--- config.mk ---
export PLATFORM = asap7
export DESIGN_NAME = simple_processor_param
export DESIGN_NICKNAME = d
export VERILOG_FILES = /design/src/rtl/simple_processor_pkg.sv /design/src/rtl/simple_processor_alu.sv /design/src/rtl/simple_processor_param.sv
export SDC_FILE = /design/constraint.sdc
export NUM_CORES = 1
export LEC_CHECK = 0
export BUFFER_PORTS_ARGS = -buffer_cell BUFx2_ASAP7_75t_R
export CAP_MARGIN = 40
export CORE_UTILIZATION = 31
export CORNER = TC
export DETAILED_ROUTE_END_ITERATION = 16
export PLACE_DENSITY_LB_ADDON = 0.3
export REMOVE_ABC_BUFFERS = 1
export SYNTH_ARGS = -nofsm -noshare
export SYNTH_HDL_FRONTEND = slang
export SYNTH_HIERARCHICAL = 1
export SYNTH_MINIMUM_KEEP_SIZE = 0
export SYNTH_SLANG_ARGS = --single-unit
export TNS_END_PERCENT = 5
--- constraint.sdc ---
# times in ps, capacitances in fF
create_clock -name Clock -period 770 [get_ports Clock]
set_input_delay 115.5 -clock Clock [delete_from_list [all_inputs] [get_ports Clock]]
set_output_delay 115.5 -clock Clock [all_outputs]
set_load 5 [all_outputs]
--- src/rtl/simple_processor_pkg.sv ---
// Shared definitions for the multi-cycle bus processor: opcodes, FSM states,
// ALU operations and bus source selection.
package simple_processor_pkg;

    localparam logic [2:0] OP_MV   = 3'b000;
    localparam logic [2:0] OP_ADD  = 3'b001;
    localparam logic [2:0] OP_SUB  = 3'b010;
    localparam logic [2:0] OP_MVI  = 3'b011;
    localparam logic [2:0] OP_AND  = 3'b100;
    localparam logic [2:0] OP_OR   = 3'b101;
    localparam logic [2:0] OP_XOR  = 3'b110;
    localparam logic [2:0] OP_MVNZ = 3'b111;

    typedef enum logic [1:0] {T0, T1, T2, T3} state_t;

    typedef enum logic [2:0] {ALU_ADD, ALU_SUB, ALU_AND, ALU_OR, ALU_XOR} alu_op_t;

    typedef enum logic [1:0] {BUS_NONE, BUS_REG, BUS_DIN, BUS_G} bus_sel_t;

    // Only meaningful for the five ALU opcodes; anything else maps to add.
    function automatic alu_op_t decode_alu(input logic [2:0] opcode);
        case (opcode)
            OP_SUB:  return ALU_SUB;
            OP_AND:  return ALU_AND;
            OP_OR:   return ALU_OR;
            OP_XOR:  return ALU_XOR;
            default: return ALU_ADD;
        endcase
    endfunction

endpackage

--- src/rtl/simple_processor_alu.sv ---
// Combinational ALU: modulo-2^DW add/sub plus bitwise logic, with zero detect.
module simple_processor_alu
    import simple_processor_pkg::*;
#(
    parameter int DW = 9
) (
    input  logic [DW-1:0] a,
    input  logic [DW-1:0] b,
    input  alu_op_t       op,
    output logic [DW-1:0] result,
    output logic          zero
);

    always_comb begin
        // NOTE: every always_comb output gets a default first so no path infers a latch.
        result = '0;
        case (op)
            ALU_ADD: result = a + b;
            ALU_SUB: result = a + ~b + DW'(1);
            ALU_AND: result = a & b;
            ALU_OR:  result = a | b;
            ALU_XOR: result = a ^ b;
            default: result = '0;
        endcase
    end

    assign zero = (result == '0);

endmodule

--- src/rtl/simple_processor_param.sv ---
// Multi-cycle processor core: register file, A/G/IR registers, control FSM and
// the mux-driven shared bus. One instruction executes at a time.
module simple_processor_param
    import simple_processor_pkg::*;
#(
    parameter int DW    = 9,
    parameter int NREGS = 8,
    localparam int RW   = $clog2(NREGS)
) (
    input  logic          Clock,
    input  logic          Reset,
    input  logic          Run,
    input  logic [DW-1:0] DIN,
    input  logic [RW-1:0] Dbg_sel,
    output logic [DW-1:0] Bus,
    output logic          Done,
    output logic          Zflag,
    output logic [DW-1:0] Dbg_data
);

    state_t        state, next_state;
    logic [DW-1:0] regs [NREGS];
    logic [DW-1:0] ir, a_reg, g_reg;

    logic [2:0]    opcode;
    logic [RW-1:0] x, y;

    bus_sel_t      bus_sel;
    logic [RW-1:0] bus_reg;
    logic          ir_load, a_load, g_load, rx_write;

    logic [DW-1:0] alu_result;
    logic          alu_zero;

    assign opcode = ir[DW-1 -: 3];
    assign x      = ir[DW-4 -: RW];
    assign y      = ir[DW-4-RW -: RW];

    always_ff @(posedge Clock or posedge Reset) begin
        if (Reset) state <= T0;
        // NOTE: sequential state always uses non-blocking assignment so every flop samples pre-edge values.
        else       state <= next_state;
    end

    always_comb begin
        next_state = state;
        case (state)
            T0: if (Run) next_state = T1;
            T1: if (opcode != OP_MV && opcode != OP_MVI && opcode != OP_MVNZ) next_state = T2;
                else next_state = T0;
            T2: next_state = T3;
            T3: next_state = T0;
            default: next_state = T0;
        endcase
    end

    // Control decode: bus source, register enables and Done.
    always_comb begin
        bus_sel  = BUS_NONE;
        bus_reg  = x;
        ir_load  = 1'b0;
        a_load   = 1'b0;
        g_load   = 1'b0;
        rx_write = 1'b0;
        Done     = 1'b0;
        case (state)
            T0: ir_load = Run;
            T1: begin
                case (opcode)
                    OP_MV: begin
                        bus_sel  = BUS_REG;
                        bus_reg  = y;
                        rx_write = 1'b1;
                        Done     = 1'b1;
                    end
                    OP_MVI: begin
                        bus_sel  = BUS_DIN;
                        rx_write = 1'b1;
                        Done     = 1'b1;
                    end
                    OP_MVNZ: begin
                        bus_sel  = BUS_REG;
                        bus_reg  = y;
                        rx_write = ~Zflag;
                        Done     = 1'b1;
                    end
                    default: begin
                        bus_sel = BUS_REG;
                        bus_reg = x;
                        a_load  = 1'b1;
                    end
                endcase
            end
            T2: begin
                bus_sel = BUS_REG;
                bus_reg = y;
                g_load  = 1'b1;
            end
            T3: begin
                bus_sel  = BUS_G;
                rx_write = 1'b1;
                Done     = 1'b1;
            end
            default: ;
        endcase
    end

    always_comb begin
        case (bus_sel)
            BUS_REG: Bus = regs[bus_reg];
            BUS_DIN: Bus = DIN;
            BUS_G:   Bus = g_reg;
            default: Bus = '0;
        endcase
    end

    simple_processor_alu #(.DW(DW)) u_alu (
        .a      (a_reg),
        .b      (Bus),
        .op     (decode_alu(opcode)),
        .result (alu_result),
        .zero   (alu_zero)
    );

    always_ff @(posedge Clock or posedge Reset) begin
        if (Reset) begin
            // NOTE: the register file is a handful of flops, so it is reset explicitly rather than left as RAM.
            for (int i = 0; i < NREGS; i++) regs[i] <= '0;
            ir    <= '0;
            a_reg <= '0;
            g_reg <= '0;
            Zflag <= 1'b0;
        end else begin
            if (ir_load)  ir    <= DIN;
            if (a_load)   a_reg <= Bus;
            if (g_load) begin
                g_reg <= alu_result;
                Zflag <= alu_zero;
            end
            if (rx_write) regs[x] <= Bus;
        end
    end

    assign Dbg_data = regs[Dbg_sel];

endmodule

==> reports/metrics.yaml, run 1 <==
rows: 74
period_share: 0.952
cp.required_ps: 828
placed_cell_area_um2: 132
vias: 10200
relSlewSlack: 0.220
num_io_pins: 35
hpwl_um: 2330
worstSetupStartpointType: "flip-flop"
synth_cell_types: 41
fin_nets: 1145
syn_inst: 1031
slew_viol_final: 0
drt-pass1-iter-count: 4
status: "finished clean"
antennaDiodeCount: 0
wl_per_cell_um: 2.66
cp-end-kind: "flip-flop"
path_class: "flip-flop to flip-flop"
clk_latency_ps: 71
worstMarginPinSlew_ps: 250
synth_seq_cells: 102
die_w_um: 22.1
syn_avg_cell_area_um2: 0.121
grt_pass1_wl_um: 5070
rsz0062_at_grt: "false"
holdWs_ps: 61.9
grt_max_degree: 38
synth-seq-area-share: 0.310
final_layout_size_suffix_gt1_frac: 0.261
grt-busiest-layer: "M2"
p_per_area_nw_per_um2: 12100
vias_per_cell: 7.96
globalRouteTotalUtil: 0.0835
fin_crit_ps: 733
cts_tree: "done"
grt_overflow_total: 0
area_delta_synth_final_pct: 8.52
skew_ps: 7.28
cts_setup_buffers: 0
m2Wirelength_um: 1350
ctsHoldBuffers: 0
initial_core_util: 0.312
clk_path_buf_depth: 2
synth_top_area_cell: "DFFASRHQNx1"
netlist_area_um2: 125
gr-usage-m3: 0.178
cts_resized: 0
setup_violations: 0
async_flop_share: 1.00
yosysWarnings: 33
m2_usage: 0.201
wl_m3_um: 1740
fin_area_um2: 136
ant_nets: 0
arrival_ps: 791
die_area_um2: 487
grtUsagem4: 0.0159
holdCritPathClass: "input port to asynchronous set/reset pin"
die_y_um: 22.1
wl_um: 3410
routabilityCongestion: 0.578
clk_pin_slew_worst_paths_ps: 34
synth.most_common_cell: "AO21x1"
p_leak_nw: 101
final_hold_viol_count: 0
peakVddDrop_mv: 3.16
cts_buffers: 9
setup_tns_ps: 0
cap_viol_max_count: 0
grt_pass1_vias: 8714
drtIter0Drc: 237
max_freq_ghz: 1.36
htreeDepth: 3
port_buffers: 34
drc: 0
cts_num_sinks: 102
top_register: "regs"
cts_root_buffer: "BUFx4"
largest_reg_flops: 72
crit_fanout: 22
coreArea_um2: 400
synthTopCellsByArea: "DFFASRHQNx1, AO21x1, AND3x1, NOR2x1, OA21x2"
dr_wl_m4_um: 283
synth.top_cells.by_count: "AO21x1, DFFASRHQNx1, AND3x1, NOR2x1, INVx1"
synth_top_area_frac: 0.310
dominantRegCellSynth: "DFFASRHQNx1"
total_power_mw: 1.64
-- final timing paths --
check                                     start              endpoint  slack, ps  cells past startpoint
setup reg to reg              ir[7]$_DFFE_PP0P_     Zflag$_DFFE_PP0P_         37                     19
setup / recovery              ir[7]$_DFFE_PP0P_     Zflag$_DFFE_PP0P_         37                     19
min in group Clock                          Run  state[0]$_DFFE_PP0P_         63                      2
hold / removal                            Reset  regs[34]$_DFFE_PP0P_         62                      3
max in group asynchronous                 Reset  regs[37]$_DFFE_PP0P_        594                      4
hold reg to reg            g_reg[4]$_DFFE_PP0P_  g_reg[4]$_DFFE_PP0P_         70                      2
-- report_power, final --
part	total [mW]	internal [mW]	switching, mW	leakage [nW]
clock	0.0926	0.0340	0.0586	2.16
combinational	1.23	0.575	0.653	82.6
sequential	0.322	0.243	0.0791	16.4
-- layout make-up --
type / count / area, um2
Fill cell: 1967 / 265
Multi-Input combinational cell: 759 / 75.8
Sequential cell: 102 / 38.7
Timing Repair Buffer: 65 / 6.47
Tie cell: 102 / 4.46
Tap cell: 148 / 4.32
Inverter: 88 / 3.89
Clock buffer: 11 / 1.27
Clock inverter: 5 / 0.714
-- per-layer routing --
layer / share of wire / up-vias
M7: 0 / -
M1: - / 3694
M5: 0.010 / 0
M2: 0.40 / 5880
M6: 0 / 0
M4: 0.083 / 49
M3: 0.51 / 566
-- through the flow --
stage,setup slack (ps),utilization,cells
after CTS,42.3,0.335,1272
after detailed placement,45.6,0.330,1256
after floorplan,-42.5,-,1051
after global placement,47.3,0.328,1254
final,36.8,0.339,1280
after global routing,14.0,0.339,1280
-- critical path, stage by stage, from the launching register on --
cell	delay (ps)
DFFASRHQNx1	93
OR3x1	44
AO211x2	30
AND2x2	48
OA211x2	50
OAI21x1	36
AND2x2	31
AO21x1	48
FAx1	44
INVx1	23
FAx1	29
AO21x1	33
MAJx2	32
OA211x2	33
INVx1	9
OA211x2	28
AND4x1	29
AND4x2	35
OR3x1	16
OA21x2	21
-- cells in the final DEF, fill, tap and decap left out, types with 13 or more instances in the layout --
cell and n:
AND2x2 26, INVx1 86, NAND2x1 48, OA21x2 75
AO21x1 202, AO32x1 13, OAI21x1 29, OA211x2 57
BUFx2 34, BUFx3 21, AND3x1 98, NOR2x1 89
OR3x1 31, MAJx2 18, TIEHIx1 102, DFFASRHQNx1 102
-- cell families after synthesis --
logic type,after synthesis,share of synthesized area
xor+xnor,18,0.0232
flops,102,0.310
buf+inv,169,0.0836
other cells,1,0.000350
simple gates,319,0.229
compound gates,401,0.331
fa+ha+maj,21,0.0238
Power figures use the tool's default switching activity.
==> run 2, diff against run 1 <==
HOLD_SLACK_MARGIN = 2.0   (was default)
REMOVE_ABC_BUFFERS = default   (was 1)
SYNTH_HIERARCHICAL = default   (was 1)
SYNTH_MINIMUM_KEEP_SIZE = default   (was 0)
==> run 2 against run 1 <==
Net effect: clock-buffer cell count is 1 lower; routed wire length is 18% lower; sequential share of layout area is 3.2 points higher; area after synthesis is 9.1% lower; cell count is 14% lower; critical endpoint is now Bus[8].
==> reports/metrics.yaml, run 2 <==
status: "finished clean"
fin_crit_ps: 746
initial_core_util: 0.315
path_class: "flip-flop to output pin"
final_cell_mix: "NAND2x1, OA21x2, DFFASRHQNx1, TIEHIx1, INVx1"
ctsHoldBuffers: 0
arrival_ps: 630
cts_buffers: 9
htreeDepth: 3
cap_viol_max_count: 0
final_hold_viol_count: 0
drtIter0Drc: 178
synth_seq_cells: 102
synth_top_area_frac: 0.341
wl_um: 2780
synth-seq-area-share: 0.341
cp-end-kind: "output pin"
relSlewSlack: 0.321
setup_tns_ps: 0
grt_pass1_vias: 7264
ant_nets: 0
async_flop_share: 1.00
largest_reg_flops: 72
period_share: 0.969
hpwl_um: 2030
final_layout_size_suffix_gt1_frac: 0.342
wl_per_cell_um: 2.53
synth_cell_types: 45
synth_top_area_cell: "DFFASRHQNx1"
netlist_area_um2: 114
synth.most_common_cell: "NAND2x1"
grt_overflow_total: 0
vias: 8541
antennaDiodeCount: 0
die_area_um2: 447
yosysWarnings: 1
worstSetupStartpointType: "flip-flop"
holdCritPathClass: "flip-flop to flip-flop"
synth.top_cells.by_count: "NAND2x1, OA21x2, DFFASRHQNx1, INVx1, BUFx2"
cts_setup_buffers: 0
synth_compound_area_frac: 0.308
die_w_um: 21.1
max_freq_ghz: 1.34
syn_inst: 871
grt_pass1_wl_um: 4200
top_register: "regs"
globalRouteTotalUtil: 0.0744
clk_latency_ps: 70
cp.required_ps: 655
vias_per_cell: 7.76
routabilityCongestion: 0.576
fin_nets: 975
synth_comb_area_leader: "compound AO/OA/AOI/OAI gates"
cts_tree: "done"
synth_fa_ha_area_frac: 0.0158
final_common_cell: "NAND2x1"
area_delta_synth_final_pct: 7.26
coreArea_um2: 360
dominantRegCellSynth: "DFFASRHQNx1"
synthTopCellsByArea: "DFFASRHQNx1, NAND2x1, OA21x2, OA211x2, BUFx2"
slew_viol_final: 0
crit_fanout: 22
die_y_um: 21.1
clk_pin_slew_worst_paths_ps: 33
drc: 0
skew_ps: 6.12
num_io_pins: 35
synth_xor_xnor_area_share: 0.0213
rows: 70
drt-pass1-iter-count: 3
syn_avg_cell_area_um2: 0.130
grt_max_degree: 53
cts_root_buffer: "BUFx4"
setup_violations: 0
rsz0062_at_grt: "false"
cts_resized: 0
port_buffers: 34
clk_path_buf_depth: 2
worstMarginPinSlew_ps: 217
cts_num_sinks: 102
synth-simple-area-share: 0.234
[run 2: final timing paths]
check / from / endpoint / slack, ps / cells past startpoint
setup / recovery: ir[8]$_DFFE_PP0P_ / Bus[8] / 24 / 10
hold / removal: g_reg[0]$_DFFE_PP0P_ / g_reg[0]$_DFFE_PP0P_ / 57 / 1
setup reg to reg: ir[6]$_DFFE_PP0P_ / Zflag$_DFFE_PP0P_ / 60 / 18
hold reg to reg: g_reg[0]$_DFFE_PP0P_ / g_reg[0]$_DFFE_PP0P_ / 57 / 1
max in group asynchronous: Reset / regs[17]$_DFFE_PP0P_ / 534 / 4
min in group asynchronous: Reset / regs[3]$_DFFE_PP0P_ / 62 / 2
[run 2: kinds of logic after synthesis]
logic type	Yosys count
flops	102
compound gates	299
other cells	1
fa+ha+maj	12
buf+inv	148
simple gates	294
xor+xnor	15
[run 2: metrics by stage]
step / hold slack (ps) / cell area, um2 / std cells / util / worst slack (ps)
final: 57.3 / 122 / 1101 / 0.338 / 24.2
after global routing: 59.8 / 122 / 1101 / 0.338 / 2.83
after CTS: 57.6 / 122 / 1101 / 0.338 / 3.34
after detailed placement: 59.1 / 120 / 1086 / 0.334 / 57.8
after global placement: 58.6 / 120 / 1085 / 0.333 / 63.7
after floorplan: 56.2 / 118 / 972 / - / 52.3
[run 2: final cells by class]
cell class | count | area (um2)
Multi-Input combinational cell | 620 | 65.7
Sequential cell | 102 | 38.7
Fill cell | 1798 | 239
Clock inverter | 5 | 0.423
Inverter | 73 | 3.30
Timing Repair Buffer | 49 | 4.02
Tap cell | 140 | 4.08
Tie cell | 102 | 4.46
Clock buffer | 10 | 1.09
[run 2: worst max-delay path, cell delays in order, from the launching register on]
cell,delay (ps)
DFFASRHQNx1,79
NAND3x2,35
AO211x2,49
AO211x2,70
BUFx3,59
NAND2x1,13
OA211x2,39
OR3x1,29
OA211x2,40
AO221x1,73
BUFx2,51
[run 2: layer usage]
| layer | global-route usage | vias up | wire (um) |
|---|---|---|---|
| M6 | 0 | 0 | 0 |
| M5 | 0.0129 | 0 | 39 |
| M7 | 0 | - | 0 |
| M3 | 0.139 | 433 | 1290 |
| M2 | 0.195 | 4983 | 1240 |
| M1 | - | 3093 | - |
| M4 | 0.0164 | 32 | 209 |
Power of run 2 is not shown: default switching activity piles up to over one toggle a cycle in this logic, so the estimate is an artifact.
==> run 3, diff against run 2 <==
ABC_AREA = 1   (was default)
CTS_BUF_LIST = BUFx4_ASAP7_75t_R BUFx8_ASAP7_75t_R BUFx16f_ASAP7_75t_R   (was default)
==> run 3 against run 2 <==
Net effect: cell count increased by 10%; final area rose by 4.4%; routed wire length increased by 5.1%; clock-buffer cell count increased by 1; hold slack worse by 0.58 ps; flip-flop and latch count is the same; non-clock buffer count is 4 higher; maximum frequency increased by 0.44%; die area grew 2.6%; critical path depth rose by 1; critical endpoint unchanged.
==> reports/metrics.yaml, run 3 <==
die_y_um: 21.4
cp-end-kind: "output pin"
clk_path_buf_depth: 2
fin_area_um2: 127
coreArea_um2: 371
crit_fanout: 11
holdWs_ps: 56.7
num_io_pins: 35
rows: 71
final_cell_mix: "AO21x1, NOR2x1, INVx1"
critPathSlowestCell: "DFFASRHQNx1"
port_buffers: 34
htreeDepth: 3
area_delta_synth_final_pct: 8.88
final_hold_viol_count: 0
yosysWarnings: 1
final_common_cell: "AO21x1"
async_flop_share: 1.00
p_leak_nw: 86.8
synth.top_cells.by_count: "AO21x1, NOR2x1, INVx1, DFFASRHQNx1, AOI21x1"
p_per_area_nw_per_um2: 11200
drc: 0
cts_tree: "done"
hpwl_um: 2140
largest_reg_flops: 72
die_area_um2: 458
cap_viol_max_count: 0
period_share: 0.964
p_clk_frac: 0.063
worstSetupStartpointType: "flip-flop"
path_class: "flip-flop to output pin"
top_register: "regs"
initial_core_util: 0.315
p_switching_mw: 0.814
arrival_ps: 627
antennaDiodeCount: 0
cts_num_sinks: 102
peakVddDrop_mv: 3.36
vias: 8727
syn_avg_cell_area_um2: 0.122
synth_seq_cells: 102
setup_violations: 0
synth_top_area_cell: "DFFASRHQNx1"
grt_pass1_vias: 7629
slew_viol_final: 0
status: "finished clean"
wl_per_cell_um: 2.42
clk_pin_slew_worst_paths_ps: 32
p_int_mw: 0.612
relSlewSlack: 0.499
grt_max_degree: 41
setup_tns_ps: 0
fin_crit_ps: 743
crit_top_cell: "AO21x1"
final_layout_size_suffix_gt1_frac: 0.127
drtIter0Drc: 157
cts_buffers: 9
routabilityCongestion: 0.581
p_sw_frac: 0.571
pre_cts_slack_ps: 12.4
synth_cell_types: 33
critPathMaxStageDelay_ps: 101
holdCritPathClass: "flip-flop to flip-flop"
timing.final.ws_setup_ps: 27.5
placed_cell_area_um2: 125
synth_top_area_frac: 0.331
fin_nets: 1082
pwr-share-comb: 0.736
netlist_area_um2: 117
pwr-share-seq: 0.201
grt_pass1_wl_um: 4440
grt_overflow_total: 0
die_w_um: 21.4
rr_worst_depth: 22
syn_inst: 954
vias_per_cell: 7.21
synthTopCellsByArea: "DFFASRHQNx1, AO21x1, NOR2x1, AOI21x1, OAI21x1"
cp.required_ps: 655
ant_nets: 0
skew_ps: 6.09
max_freq_ghz: 1.35
dominantRegCellSynth: "DFFASRHQNx1"
whs_path_depth: 1
rsz0062_at_grt: "false"
drt-pass1-iter-count: 4
synth-seq-area-share: 0.331
worstMarginPinSlew_ps: 160
wl_um: 2930
fillers: 1785
synth.most_common_cell: "AO21x1"
globalRouteTotalUtil: 0.0785
clk_latency_ps: 71
path_cells: "NOR2x2 > INVx1 > AOI21x1 > NOR2x2 > BUFx3 > AO21x1 > AO21x1 > AO21x1 > AO21x1 > NAND2x1 > BUFx2"
cts_root_buffer: "BUFx4"
run 3: cell count changes after synthesis, moves of 33 or more:
cell	before	now
AO21x1	29	216
NOR2x1	12	149
OA21x2	127	11
NAND2x1	155	70
AOI21x1	15	78
OAI21x1	11	65
OA211x2	51	0
INVx1	71	104
OR3x1	38	5
run 3: path summary, 6_finish.rpt:
kind	startpoint	to	slack, ps
worst max-delay path	state[1]$_DFFE_PP0P_	Bus[8]	27
worst min-delay path	g_reg[1]$_DFFE_PP0P_	g_reg[1]$_DFFE_PP0P_	57
worst max register to register	state[1]$_DFFE_PP0P_	Zflag$_DFFE_PP0P_	39
worst min register to register	g_reg[1]$_DFFE_PP0P_	g_reg[1]$_DFFE_PP0P_	57
max in group asynchronous	Reset	regs[21]$_DFFE_PP0P_	560
min in group asynchronous	Reset	g_reg[6]$_DFFE_PP0P_	61
run 3: cell type report:
type / instances / area [um2] / area share
Clock buffer: 11 / 1.20 / 0.00940
Sequential cell: 102 / 38.7 / 0.304
Clock inverter: 5 / 0.729 / 0.00573
Tie cell: 102 / 4.46 / 0.0351
Multi-Input combinational cell: 684 / 68.3 / 0.537
Inverter: 112 / 5.12 / 0.0403
Tap cell: 142 / 4.14 / 0.0326
Timing Repair Buffer: 53 / 4.55 / 0.0358
run 3: worst max-delay path, delay by kind of cell (launching register included):
kind / cells / cell delay, ps
and+or+nand+nor: 3 / 148
buffers and inverters: 3 / 131
AOI/OAI and AO/OA: 5 / 159
DFF: 1 / 101
run 3: timing repair:
action                     in CTS  in global routing
hold buffers                    0                  0
pin swaps                       1                  0
gates cloned                    1                  0
gates resized for setup         0                  1
setup buffers                   1                  0
setup endpoints to repair       2                  1
run 3: power groups by stage:
stage	Combinational [mW]	Sequential [mW]	Clock, mW
3_3_place_gp	1.04	0.293	0
4_1_cts	1.05	0.286	0.0923
2_1_floorplan	0.952	0.265	0
5_1_grt	1.10	0.291	0.0965
3_5_place_dp	1.04	0.292	0
6_report	1.05	0.286	0.0905
run 3: cells by family (layout without fill, tap and decap cells):
kind of cell,after synthesis,in the layout,synth area share
other,1,102,0.000375
buffers and inverters,168,181,0.0850
adders and majority gates,9,9,0.0120
and+or+nand+nor,282,283,0.228
AOI/OAI and AO/OA,383,383,0.331
DFF,102,102,0.331
xor gates and xnor gates,9,9,0.0124
run 3: routing by layer:
layer	vias to the layer above	GRT usage	wire length, um	part of all wire
M5	0	0.0123	36	0.012
M7	-	0	0	0
M1	3247	-	-	-
M2	5042	0.196	1270	0.43
M4	36	0.0180	195	0.067
M6	0	0	0	0
M3	402	0.155	1430	0.49
run 3: through the flow:
| stage | std cells | utilization | power [mW] |
|---|---|---|---|
| floorplan | 1055 | - | 1.22 |
| CTS | 1211 | 0.343 | 1.43 |
| finish | 1211 | 0.343 | 1.43 |
| global route | 1211 | 0.343 | 1.49 |
| detailed placement | 1193 | 0.337 | 1.33 |
| global placement | 1192 | 0.336 | 1.33 |
